--- config.mk ---
export PLATFORM = asap7
export DESIGN_NAME = mff_sequencer_flat
export DESIGN_NICKNAME = d
export VERILOG_FILES = /design/src/rtl/mff_sequencer_if.sv /design/src/rtl/mff_sequencer.sv /design/src/flat_wrapper.sv
export SDC_FILE = /design/constraint.sdc
export NUM_CORES = 1
export LEC_CHECK = 0
export ABC_AREA = 0
export BUFFER_PORTS_ARGS = -buffer_cell BUFx2_ASAP7_75t_R
export CAP_MARGIN = 20
export CORE_MARGIN = 1.2
export CORE_UTILIZATION = 56
export CORNER = TC
export CTS_BUF_LIST = BUFx16f_ASAP7_75t_R
export CTS_CLUSTER_DIAMETER = 15
export DETAILED_ROUTE_END_ITERATION = 10
export PLACE_DENSITY = 0.85
export RECOVER_POWER = 100
export SETUP_SLACK_MARGIN = 5.0
export SLEW_MARGIN = 25
export SYNTH_ARGS = -nofsm -noshare
export SYNTH_HDL_FRONTEND = slang
export SYNTH_SLANG_ARGS = --single-unit
--- constraint.sdc ---
# times in ps, capacitances in fF
create_clock -name clk -period 480 [get_ports clk]
set_input_delay 48 -clock clk [delete_from_list [all_inputs] [get_ports clk]]
set_output_delay 48 -clock clk [all_outputs]
set_load 0.5 [all_outputs]
--- src/rtl/mff_sequencer_if.sv ---
// mff_sequencer_if: host/FIFO controls in, frame state and dav gating out.
interface mff_sequencer_if #(
    parameter int USEDW_WIDTH = 12,
    parameter int CNT_WIDTH   = 16
);
    logic                   enable;
    logic [2:0]             ir_req;
    logic                   fifo_empty;
    logic [USEDW_WIDTH-1:0] fifo_usedw;
    logic                   rdreq;
    logic                   clear_status;
    logic [7:0]             state;
    logic [2:0]             ir;
    logic                   dav;
    logic                   running;
    logic                   underflow_flag;
    logic [CNT_WIDTH-1:0]   underflow_count;

    modport master (
        output enable, ir_req, fifo_empty, fifo_usedw, rdreq, clear_status,
        input  state, ir, dav, running, underflow_flag, underflow_count
    );

    modport slave (
        input  enable, ir_req, fifo_empty, fifo_usedw, rdreq, clear_status,
        output state, ir, dav, running, underflow_flag, underflow_count
    );
endinterface

--- src/rtl/mff_sequencer.sv ---
// mff_sequencer: frame-aligned rate/state sequencer with dav gating and underflow status.
module mff_sequencer #(
    parameter int USEDW_WIDTH = 12,
    parameter int START_LEVEL = 1024,
    parameter int CNT_WIDTH   = 16
) (
    input logic            clk,
    input logic            rst,
    mff_sequencer_if.slave bus
);
    typedef enum logic [1:0] {IDLE, FILL, ALIGN, RUN} fsm_t;

    fsm_t                 fsm, fsm_nx;
    logic [7:0]           state;
    logic [2:0]           ir_a, req;
    logic                 flag, tc, lvl, uf;
    logic [CNT_WIDTH-1:0] cnt;

    // terminal count of the active frame: (8 << ir_a) - 1
    assign tc  = state == 8'((9'd8 << ir_a) - 9'd1);
    assign lvl = bus.fifo_usedw >= USEDW_WIDTH'(START_LEVEL);
    assign uf  = fsm == RUN && bus.rdreq && bus.fifo_empty;
    assign req = bus.ir_req > 3'd5 ? 3'd5 : bus.ir_req;

    always_comb begin
        fsm_nx = fsm;
        case (fsm)
            IDLE:  fsm_nx = FILL;
            FILL:  fsm_nx = lvl ? (tc ? RUN : ALIGN) : FILL;
            ALIGN: fsm_nx = tc ? RUN : ALIGN;
            RUN:   fsm_nx = uf ? FILL : RUN;
        endcase
        if (!bus.enable) fsm_nx = IDLE;
    end

    always_ff @(posedge clk) begin
        if (rst) begin
            fsm   <= IDLE;
            state <= '0;
            ir_a  <= '0;
            flag  <= 1'b0;
            cnt   <= '0;
        end else begin
            fsm   <= fsm_nx;
            state <= tc ? '0 : state + 8'd1;
            if (tc || fsm == IDLE) ir_a <= req;
            flag  <= uf | (flag & ~bus.clear_status);
            // clear takes effect before a coincident underflow is counted
            cnt   <= uf ? (bus.clear_status ? CNT_WIDTH'(1) : cnt + CNT_WIDTH'(~&cnt))
                        : (bus.clear_status ? '0 : cnt);
        end
    end

    assign bus.state           = state;
    assign bus.ir              = ir_a;
    assign bus.dav             = fsm == RUN;
    assign bus.running         = fsm == RUN;
    assign bus.underflow_flag  = flag;
    assign bus.underflow_count = cnt;
endmodule

--- src/flat_wrapper.sv ---
// flat-port wrapper written by rule: the top's interface ports become plain ports
module mff_sequencer_flat 
#(
    parameter int USEDW_WIDTH = 12,
    parameter int START_LEVEL = 1024,
    parameter int CNT_WIDTH   = 16
)
  (clk, rst, bus_enable, bus_ir_req, bus_fifo_empty, bus_fifo_usedw, bus_rdreq, bus_clear_status, bus_state, bus_ir, bus_dav, bus_running, bus_underflow_flag, bus_underflow_count);
  mff_sequencer_if #(.USEDW_WIDTH(USEDW_WIDTH), .CNT_WIDTH(CNT_WIDTH)) bus_i ();
  input logic clk;
  input logic rst;
  input wire logic [$bits(bus_i.enable)-1:0] bus_enable;
  input wire logic [$bits(bus_i.ir_req)-1:0] bus_ir_req;
  input wire logic [$bits(bus_i.fifo_empty)-1:0] bus_fifo_empty;
  input wire logic [$bits(bus_i.fifo_usedw)-1:0] bus_fifo_usedw;
  input wire logic [$bits(bus_i.rdreq)-1:0] bus_rdreq;
  input wire logic [$bits(bus_i.clear_status)-1:0] bus_clear_status;
  output wire logic [$bits(bus_i.state)-1:0] bus_state;
  output wire logic [$bits(bus_i.ir)-1:0] bus_ir;
  output wire logic [$bits(bus_i.dav)-1:0] bus_dav;
  output wire logic [$bits(bus_i.running)-1:0] bus_running;
  output wire logic [$bits(bus_i.underflow_flag)-1:0] bus_underflow_flag;
  output wire logic [$bits(bus_i.underflow_count)-1:0] bus_underflow_count;
  assign bus_i.enable = bus_enable;
  assign bus_i.ir_req = bus_ir_req;
  assign bus_i.fifo_empty = bus_fifo_empty;
  assign bus_i.fifo_usedw = bus_fifo_usedw;
  assign bus_i.rdreq = bus_rdreq;
  assign bus_i.clear_status = bus_clear_status;
  assign bus_state = bus_i.state;
  assign bus_ir = bus_i.ir;
  assign bus_dav = bus_i.dav;
  assign bus_running = bus_i.running;
  assign bus_underflow_flag = bus_i.underflow_flag;
  assign bus_underflow_count = bus_i.underflow_count;
  mff_sequencer #(.USEDW_WIDTH(USEDW_WIDTH), .START_LEVEL(START_LEVEL), .CNT_WIDTH(CNT_WIDTH)) u_core (.clk(clk), .rst(rst), .bus(bus_i));
endmodule
==> impl_results.md, run 1 <==
- Die span in y: 8.55 um
- Final worst path period need: 337 ps
- Final Cell Area: about 27 um^2
- Routed via count: between 1500 and 2000
- WP buf/inv: 0
- Critical path cell sequence: OR5x1, OR4x1, OR4x1, OR4x1, OAI21x1, AND3x2
- Register area share after synthesis: 0.413
- Top Family by Delay on Critical Path: simple AND/OR/NAND/NOR gates
- Setup TNS: 0 ps
- H-tree Lvls: 2
- Routed vias/inst: roughly 6.4
- I/O Buffers: 40
- Setup violators final: 0
- Fmax: 2960 MHz
- Clock buffer depth: 2
- Largest net degree at the start of global routing: 15
- M4 WL: between 30 and 40 um
- Worst R2R End: u_core.bus.underflow_count[11]
- Asr flop ratio synth: 0
- Post-synth top flop: DFFHQNx1
- Reg clk slew, reported paths: 9 ps
- Net count, final: 235
- WS Path Type: reg2reg
- Worst R2R Path Depth: 6
- Number of global-route vias before repair: 1600
- CP endpoint: u_core.bus.underflow_count[11]
- Initial drt markers: 34
- Placed Area: about 25 um^2
- Slowest Stage Delay on Critical Path: roughly 67 ps
- Global-route wire length before repair: ~670 um
- PwrDens: around 7300 nW/um^2
- WP data arrival: approximately 360 ps
- Share of layout cells above drive strength 1: 0.308
- Hold Vio Cnt, Final: 0
- P&R area growth vs syn: 25.7%
- Actual slew at the worst max-slew pin: 113 ps
- Synth Instances: between 150 and 200
- Share of the synthesized area in the top cell type: 0.413
- IR drop worst, VDD: between 3000 and 4000 uV
- CP startpoint kind: flop
- Post-synth top cells: INVx1, DFFHQNx1, AND3x1
- Slew Viols, Final: 0
- Total nets after synthesis: 194
- CTS tree: built
- Leak pwr: about 25 nW
- Per-cell routed wire length: 1.61 um
- Rows: 22
- M2 WL: between 100 and 150 um
- Post-CTS Setup Inserts: 0
- # IOs: 51
- Synth unique cells: 23
- Placeable Area: approximately 36 um^2
- Critical Path RT: 505 ps
- Chip width: between 8 and 9 um
- Synthesized flop and latch total: 30
- Synth area leaders: DFFHQNx1, AND3x1, INVx1
- RePlAce Congestion: around 0.51
- Drt first pass iters: 3
- Diodes inserted: 0
- M3 WL: ~210 um
- Post-synthesis cell area: around 21 um^2
- CTS sink cnt: 30
- Most frequent cell after synthesis: INVx1
- Syn_area_per_cell: around 0.12 um^2
- Residual DRC: 0
- Top cell by count, worst path: OR4x1
- Clock Latency Late Sink: slightly below 40 ps
- CP Launch Point: u_core.bus.underflow_count[0]
- CTS buffer count: 5
- Slowest stage cell, crit path: DFFHQNx1
- Hold Buf Count CTS: 0
- Clock skew: 2.05 ps
- CP Capture Type: flop
- Critical R2R Launch: u_core.bus.underflow_count[0]
- CP Depth: 6
- Routed Antenna Nets: 0
- Max-Slew Margin vs Limit: 0.648
- Initial Util: 0.584
- Unrepaired setup endpoints after global routing: false
- Reg-to-reg slack, setup: ~140 ps
- HP Class: in2reg
- Final Routed Wirelength: 415 um
- Yosys warning count: 1
- Dpl hpwl: approximately 320 um
- Cts repair resizes: 0
- Total gr overflow: 0
- Max Cap Viol: 0
- Status: finished clean
- # fillers: 180
- Final period utilization: 0.703
- Full die area: 73.1 um^2
- Post-synth top area cell: DFFHQNx1
- CTS root buf: BUFx16f
- Total Routing Usage GR: 0.0742
- Critical Path Fanout Max: 6
[layer usage]
metal	up-vias	global-route usage	part of all wire
M7	-	0	0
M6	0	0	0
M5	0	0.0319	0.051
M4	30	0.0299	0.080
M3	94	0.157	0.51
M2	862	0.142	0.35
M1	660	-	-
[how the worst min path moves through the flow]
| stage | startpoint | endpoint | slack (ps) | cells past startpoint |
|---|---|---|---|---|
| after floorplan | bus_enable | u_core.fsm[0] | 51 | 1 |
| after global placement | u_core.bus.underflow_count[15] | u_core.bus.underflow_count[15] | 56 | 1 |
| after detailed placement | u_core.bus.underflow_count[15] | u_core.bus.underflow_count[15] | 57 | 1 |
| after CTS | bus_enable | u_core.fsm[0] | 29 | 2 |
| after global routing | bus_enable | u_core.fsm[1] | 29 | 2 |
| final | bus_enable | u_core.fsm[1] | 29 | 2 |
[cell usage in the layout, fill, tap and decap left out]
cell / count
AND2x2: 4
AND3x1: 19
AND3x2: 1
AND4x1: 1
AO21x1: 10
AO221x1: 5
AOI21x1: 4
BUFx16f: 5
BUFx2: 40
DFFHQNx1: 30
INVx1: 35
NAND2x1: 12
NOR2x1: 5
NOR3x1: 1
OA211x2: 4
OA21x2: 1
OAI21x1: 8
OR2x2: 6
OR3x1: 8
OR4x1: 7
OR5x1: 3
XNOR2x2: 4
XOR2x2: 1
[flip-flops by register name (all words and copies together) (netlist names)]
name,flops
u_core.bus.underflow_count,16
u_core.fsm,2
u_core.bus.state,8
u_core.bus.ir,3
u_core.bus.underflow_flag,1
[metrics by stage]
step | std cells | power [mW] | hold slack (ps) | worst slack [ps] | utilization
2_1_floorplan | 173 | 0.0879 | 50.6 | 155 | -
3_3_place_gp | 251 | 0.0916 | 55.6 | 142 | 0.687
3_5_place_dp | 251 | 0.0920 | 57.1 | 140 | 0.687
4_1_cts | 258 | 0.195 | 29.1 | 142 | 0.734
5_1_grt | 258 | 0.198 | 28.6 | 134 | 0.734
6_report | 258 | 0.194 | 28.8 | 143 | 0.734
[cells by family after synthesis]
logic type	after synthesis	share of synthesized area
buffers and inverters	39	0.0895
flip-flops	30	0.413
XOR/XNOR	5	0.0379
AND/OR/NAND/NOR	67	0.291
AO/OA/AOI/OAI	32	0.169
[where the power goes]
| part | total (mW) | leakage (nW) | switching, mW | internal (mW) |
|---|---|---|---|---|
| sequential | 0.0789 | 6.61 | 0.00190 | 0.0770 |
| combinational | 0.0117 | 15.8 | 0.00564 | 0.00605 |
| clock | 0.103 | 2.61 | 0.0311 | 0.0724 |
| total | 0.194 | 25.0 | 0.0386 | 0.155 |
[layout make-up]
type	count	area [um^2]	area share
Timing Repair Buffer	40	2.92	0.110
Inverter	33	1.44	0.0542
Tap cell	44	1.28	0.0482
Clock inverter	2	0.0875	0.00329
Multi-Input combinational cell	104	10.5	0.396
Clock buffer	5	1.60	0.0603
Sequential cell	30	8.75	0.329
Power figures use the tool's default switching activity.
==> run 2, diff against run 1 <==
CORE_UTILIZATION = 47   (was 56)
PLACE_DENSITY = 0.76   (was 0.85)
clock period = 270 ps   (was 480 ps; I/O delays follow)
==> run 2 against run 1 <==
Compared with the run above: the run now ends with setup timing unresolved; fmax rose by 14%; clock skew fell by 0.20 ps; setup slack got worse by 170 ps; sequential share of layout area fell by 4.3 points; first-iteration DRC count rose by 21%; final cell count rose by 19%; non-clock buffer count rose by 44; critical path type unchanged; wire length rose by 1.9%; largest power group unchanged.
==> impl_results.md, run 2 (same netlist as run 1, synthesis figures left out) <==
- CTS buffer count: 5 (unchanged)
- Largest net degree at the start of global routing: 15 (unchanged)
- Max Cap Viol: 0 (unchanged)
- M4 WL: 42 um (was 33 um)
- Reg clk slew, reported paths: 9 ps (about the same)
- Hold Vio Cnt, Final: 0 (unchanged)
- Area of the multi-input gates: 10.6 um^2 (was 10.5 um^2)
- Max-Slew Margin vs Limit: 0.641 (was 0.648)
- # IOs: 51 (unchanged)
- Number of global-route vias before repair: 1781 (was 1600)
- Hold Buf Count CTS: 0 (unchanged)
- Share of layout cells above drive strength 1: 0.440 (was 0.308)
- Most frequent cells in the layout: BUFx2, INVx1, DFFHQNx1, AND3x1, BUFx3 (was BUFx2, INVx1, DFFHQNx1, AND3x1, NAND2x1)
- Rows: 24 (was 22)
- Net count, final: 279 (was 235)
- Final period utilization: 1.10 (was 0.703)
- Reg-to-reg slack, setup: -26 ps (was 143 ps)
- Dpl hpwl: 333 um (was 320 um)
- Clock skew: 1.84 ps (was 2.05 ps)
- Actual slew at the worst max-slew pin: 115 ps (was 113 ps)
- Die span in y: 9.11 um (was 8.55 um)
- Routed via count: 1785 (was 1646)
- Unrepaired setup endpoints after global routing: true (was false)
- CTS root buf: BUFx16f (unchanged)
- RePlAce Congestion: 0.547 (was 0.511)
- IR drop worst, VDD: 3760 uV (was 3900 uV)
- Fin cells: 307 (was 258)
- Total power: 0.353 mW (was 0.194 mW)
- Total Routing Usage GR: 0.0657 (was 0.0742)
- Setup TNS: -260 ps (was 0 ps)
- Largest register FFs: 16 (unchanged)
- Top cell by count, worst path: OR4x1 (unchanged)
- Slack of the critical path: -25.7 ps (was 143 ps)
- Global-route wire length before repair: 691 um (was 674 um)
- WP data arrival: 329 ps (was 362 ps)
- CTS tree: built (unchanged)
- Register area: 8.75 um^2 (unchanged)
- Routed vias/inst: 5.81 (was 6.38)
- Slowest Stage Delay on Critical Path: 52 ps (was 67 ps)
- CTS sink cnt: 30 (unchanged)
- Diodes inserted: 0 (unchanged)
- P&R area growth vs syn: 44.6% (was 25.7%)
- Drt first pass iters: 4 (was 3)
- HP Class: in2reg (unchanged)
- WP buf/inv: 1 (was 0)
- Initial drt markers: 41 (was 34)
- M2 WL: 146 um (unchanged)
- # fillers: 242 (was 180)
- WS Path Type: reg2reg (unchanged)
- Fmax: 3380 MHz (was 2960 MHz)
- Failing checks: setup timing
- Commonest non-fill, non-tap cell in the layout: BUFx2 (unchanged)
- Per-cell routed wire length: 1.38 um (was 1.61 um)
- Placeable Area: 43.0 um^2 (was 36.2 um^2)
- Full die area: 83.0 um^2 (was 73.1 um^2)
- Initial Util: 0.492 (was 0.584)
- Clock buffer depth: 2 (unchanged)
- Final Routed Wirelength: 423 um (was 415 um)
- Total gr overflow: 0 (unchanged)
- Slew Viols, Final: 0 (unchanged)
- Routed Antenna Nets: 0 (unchanged)
- PwrDens: 11500 nW/um^2 (was 7290 nW/um^2)
- Final worst path period need: 296 ps (was 337 ps)
- CP startpoint kind: flop (unchanged)
- I/O Buffers: 40 (unchanged)
- Slowest stage cell, crit path: OR5x1 (was DFFHQNx1)
- M3 WL: 210 um (was 213 um)
- Chip width: 9.11 um (was 8.55 um)
- CP Capture Type: flop (unchanged)
- DP Cell Count: 292 (was 251)
- Critical Path Fanout Max: 3 (was 6)
- Setup violators final: 19 (was 0)
- Critical path cell sequence: OR5x1, OR4x1, OR4x1, OR4x1, BUFx3, OAI21x1, AOI21x1 (was OR5x1, OR4x1, OR4x1, OR4x1, OAI21x1, AND3x2)
- Residual DRC: 0 (unchanged)
- Critical Path RT: 303 ps (was 505 ps)
- Status: finished with violations (was finished clean)
- H-tree Lvls: 2 (unchanged)
- Clock Latency Late Sink: 39 ps (about the same)
- Top Family by Delay on Critical Path: simple AND/OR/NAND/NOR gates (unchanged)
- Leak pwr: 33.0 nW (was 25.0 nW)
-- run 2: changes by cell type in the layout (fill, tap and decap cells not counted) --
cell | previous run | this run
INVx2 | 0 | 3
BUFx2 | 40 | 64
AND2x2 | 4 | 3
AND2x4 | 0 | 1
INVx1 | 35 | 33
NAND2x2 | 0 | 1
NAND2x1 | 12 | 11
BUFx3 | 0 | 17
BUFx6f | 0 | 3
-- run 2: worst register-to-register path, stage delays in order (launching register included) --
cell      delay (ps)
DFFHQNx1          51
OR5x1             52
OR4x1             46
OR4x1             47
OR4x1             43
BUFx3             25
OAI21x1           14
AOI21x1           12
-- run 2: layer usage --
| layer | track usage | part of all wire |
|---|---|---|
| M2 | 0.121 | 0.35 |
| M3 | 0.138 | 0.50 |
| M4 | 0.0327 | 0.099 |
| M5 | 0.0282 | 0.057 |
| M6 | 0 | 0 |
| M7 | 0 | 0 |
-- run 2: path summary, 6_finish.rpt --
path                                  start                             end  depth (start not counted)
max           u_core.bus.underflow_count[4]  u_core.bus.underflow_count[10]                          7
max reg2reg   u_core.bus.underflow_count[4]  u_core.bus.underflow_count[10]                          7
min                              bus_enable                   u_core.fsm[0]                          2
min reg2reg  u_core.bus.underflow_count[15]  u_core.bus.underflow_count[15]                          2
-- run 2: stage by stage --
step	utilization	setup slack [ps]	cell area, um^2	hold WS, ps
detailed placement	0.660	-27.7	28.4	49.1
finish	0.711	-25.7	30.6	7.43
global route	0.711	-35.3	30.6	7.64
floorplan	-	-51.6	21.3	29.6
global placement	0.660	-24.1	28.4	48.6
CTS	0.717	-25.1	30.9	6.84
-- run 2: repair_timing --
item | CTS | global route
setup endpoints to repair | 21 | 21
hold endpoints to repair | 0 | 0
gates resized for setup | 5 | 0
setup buffers | 6 | 3
pin swaps | 17 | 8
-- run 2: layout make-up --
type                       count  share of cell area
clock inverter                 3             0.00524
inverter                      33              0.0476
clock buffer                   5              0.0524
timing repair buffer          84               0.215
multi-input combinational    104               0.348
sequential                    30               0.286
tap                           48              0.0457
-- run 2: report_power, final --
| part | total, mW | switching, mW | leakage, nW | internal, mW |
|---|---|---|---|---|
| Sequential | 0.139 | 0.00191 | 6.61 | 0.137 |
| Combinational | 0.0261 | 0.0123 | 23.7 | 0.0139 |
| Clock | 0.188 | 0.0578 | 2.69 | 0.130 |
| Total | 0.353 | 0.0720 | 33.0 | 0.281 |
==> run 3, diff against run 2 <==
BUFFER_PORTS_ARGS = unset   (was -buffer_cell BUFx2_ASAP7_75t_R)
CORE_ASPECT_RATIO = 0.6   (was unset)
CORE_UTILIZATION = 56   (was 47)
DONT_BUFFER_PORTS = 1   (was unset)
==> run 3 against run 2 <==
Compared with the run above: the flow still finishes with violations (setup timing); total power is 0.82% lower; wire length is 10% higher; sequential share of layout area rose by 3.2 points; via count is 2.4% lower; setup slack worse by 4.5 ps; fmax fell by 1.5%; sequential power about the same; clock power hardly changed; critical path depth decreased by 1; critical path type unchanged.
==> impl_results.md, run 3 (same netlist as run 1, synthesis figures left out) <==
- Status: finished with violations (unchanged)
- Failing checks: setup timing (unchanged)
- Routed vias/inst: 6.78 (was 5.81)
- Per-cell routed wire length: 1.82 um (was 1.38 um)
- Number of global-route vias before repair: 1591 (was 1781)
- Slew Viols, Final: 0 (unchanged)
- Clock skew: 1.99 ps (was 1.84 ps)
- Share of layout cells above drive strength 1: 0.345 (was 0.440)
- Rows: 17 (was 24)
- Commonest non-fill, non-tap cell in the layout: INVx1 (was BUFx2)
- Max-Slew Margin vs Limit: 0.630 (was 0.641)
- Final worst path period need: 300 ps (was 296 ps)
- Drt first pass iters: 3 (was 4)
- Fmax: 3330 MHz (was 3380 MHz)
- Routed via count: 1743 (was 1785)
- P&R area growth vs syn: 30.1% (was 44.6%)
- Critical path cell sequence: OR5x1, OR4x1, OR4x1, OR4x1, OAI21x1, AND3x2 (was OR5x1, OR4x1, OR4x1, OR4x1, BUFx3, OAI21x1, AOI21x1)
- Switching portion of total power: 0.205 (was 0.204)
- Clock Latency Late Sink: 39 ps (about the same)
- Initial drt markers: 59 (was 41)
- Top cell by count, worst path: OR4x1 (unchanged)
- Unrepaired setup endpoints after global routing: true (unchanged)
- Routed Antenna Nets: 0 (unchanged)
- Net count, final: 243 (was 279)
- DP Cell Count: 240 (was 292)
- Seq pwr share: 0.397 (was 0.394)
- Hold Slack: 7.06 ps (was 7.43 ps)
- Dpl hpwl: 343 um (was 333 um)
- # fillers: 167 (was 242)
- CTS buffer count: 5 (unchanged)
- CP Capture Type: flop (unchanged)
- Actual slew at the worst max-slew pin: 118 ps (was 115 ps)
- # IOs: 51 (unchanged)
- Largest net degree at the start of global routing: 15 (unchanged)
- Reg clk slew, reported paths: 9 ps (about the same)
- Residual DRC: 0 (unchanged)
- Largest register FFs: 16 (unchanged)
- Diodes inserted: 0 (unchanged)
- PwrDens: 12700 nW/um^2 (was 11500 nW/um^2)
- WP data arrival: 326 ps (was 329 ps)
- CTS sink cnt: 30 (unchanged)
- Max Cap Viol: 0 (unchanged)
- Int Pwr: 0.278 mW (was 0.281 mW)
- Critical Path RT: 296 ps (was 303 ps)
- H-tree Lvls: 2 (unchanged)
- Psw: 0.0717 mW (was 0.0720 mW)
- Setup violators final: 19 (unchanged)
- Placeable Area: 36.2 um^2 (was 43.0 um^2)
- Fin cells: 257 (was 307)
- Leak pwr: 28.8 nW (was 33.0 nW)
- I/O Buffers: 0 (was 40)
- Top Family by Delay on Critical Path: simple AND/OR/NAND/NOR gates (unchanged)
- Slack of the critical path: -30.2 ps (was -25.7 ps)
- Final period utilization: 1.11 (was 1.10)
- Clock buffer depth: 2 (unchanged)
- Full die area: 74.0 um^2 (was 83.0 um^2)
- Die span in y: 7.16 um (was 9.11 um)
- Total Routing Usage GR: 0.0813 (was 0.0657)
- Slowest stage cell, crit path: OR5x1 (unchanged)
- Hold Vio Cnt, Final: 0 (unchanged)
- CTS root buf: BUFx16f (unchanged)
- Chip width: 10.3 um (was 9.11 um)
- CTS tree: built (unchanged)
- CP startpoint kind: flop (unchanged)
- WP buf/inv: 0 (was 1)
- HP Class: in2reg (unchanged)
- Most frequent cells in the layout: INVx1, DFFHQNx1, BUFx2, BUFx3, AND3x1 (was BUFx2, INVx1, DFFHQNx1, AND3x1, BUFx3)
- Total gr overflow: 0 (unchanged)
- Clk pwr share: 0.541 (was 0.532)
- Slowest Stage Delay on Critical Path: 52 ps (about the same)
- Comb pwr share: 0.062 (was 0.074)
- Final Routed Wirelength: 467 um (was 423 um)
- WS Path Type: reg2reg (unchanged)
- Global-route wire length before repair: 758 um (was 691 um)
- Critical Path Fanout Max: 4 (was 3)
- RePlAce Congestion: 0.544 (was 0.547)
- IR drop worst, VDD: 4400 uV (was 3760 uV)
- Initial Util: 0.585 (was 0.492)
[run 3: routing by layer]
layer / part of all wire / wire [um] / global-route usage / up-vias
M4: 0.15 / 68 / 0.0445 / 29
M5: 0.039 / 18 / 0.0291 / 0
M1: - / - / - / 677
M7: 0 / 0 / 0 / -
M6: 0 / 0 / 0 / 0
M3: 0.43 / 199 / 0.145 / 134
M2: 0.39 / 181 / 0.180 / 903
[run 3: worst reg2reg max path: stages, from the launching register on]
cell and delay (ps):
DFFHQNx1 51, OR5x1 52, OR4x1 46, OR4x1 52, OR4x1 44, OAI21x1 15
AND3x2 28
[run 3: what timing repair did]
item                                    CTS  global route
pin swaps                                15            14
hold buffers                              3             0
hold endpoints to repair                  3             0
endpoints found under the setup margin   21            26
setup buffers                             7             2
resized for setup                         5             0
[run 3: power by group through the flow]
stage	Combinational, mW	Clock, mW	Sequential [mW]
after CTS	0.0221	0.189	0.139
after detailed placement	0.0210	0	0.142
after floorplan	0.0144	0	0.142
final	0.0216	0.189	0.139
after global placement	0.0207	0	0.142
after global routing	0.0227	0.195	0.139
[run 3: cell type report]
| cell class | instances | area, um^2 | area share |
|---|---|---|---|
| Clock buffer | 5 | 1.60 | 0.0582 |
| Clock inverter | 3 | 0.160 | 0.00582 |
| Multi-Input combinational cell | 104 | 10.7 | 0.387 |
| Tap cell | 34 | 0.991 | 0.0360 |
| Inverter | 33 | 1.44 | 0.0524 |
| Sequential cell | 30 | 8.75 | 0.318 |
| Timing Repair Buffer | 48 | 3.94 | 0.143 |
[run 3: worst paths after layout]
check	startpoint	end	slack [ps]	cells past startpoint
min reg2reg	u_core.bus.underflow_count[15]	u_core.bus.underflow_count[15]	68	2
min	bus_clear_status	u_core.bus.underflow_flag	7	2
max reg2reg	u_core.bus.underflow_count[4]	u_core.bus.underflow_count[11]	-30	6
max	u_core.bus.underflow_count[4]	u_core.bus.underflow_count[11]	-30	6
[run 3: stage by stage]
stage                util  instance area, um^2  setup TNS (ps)  setup WS (ps)  power (mW)
floorplan               -                 21.3            -337          -51.6       0.157
global placement    0.697                 25.2            -223          -27.4       0.162
detailed placement  0.697                 25.2            -269          -32.7       0.163
CTS                 0.774                 28.0            -171          -27.5       0.351
global route        0.761                 27.5            -380          -37.5       0.356
finish              0.761                 27.5            -237          -30.2       0.350
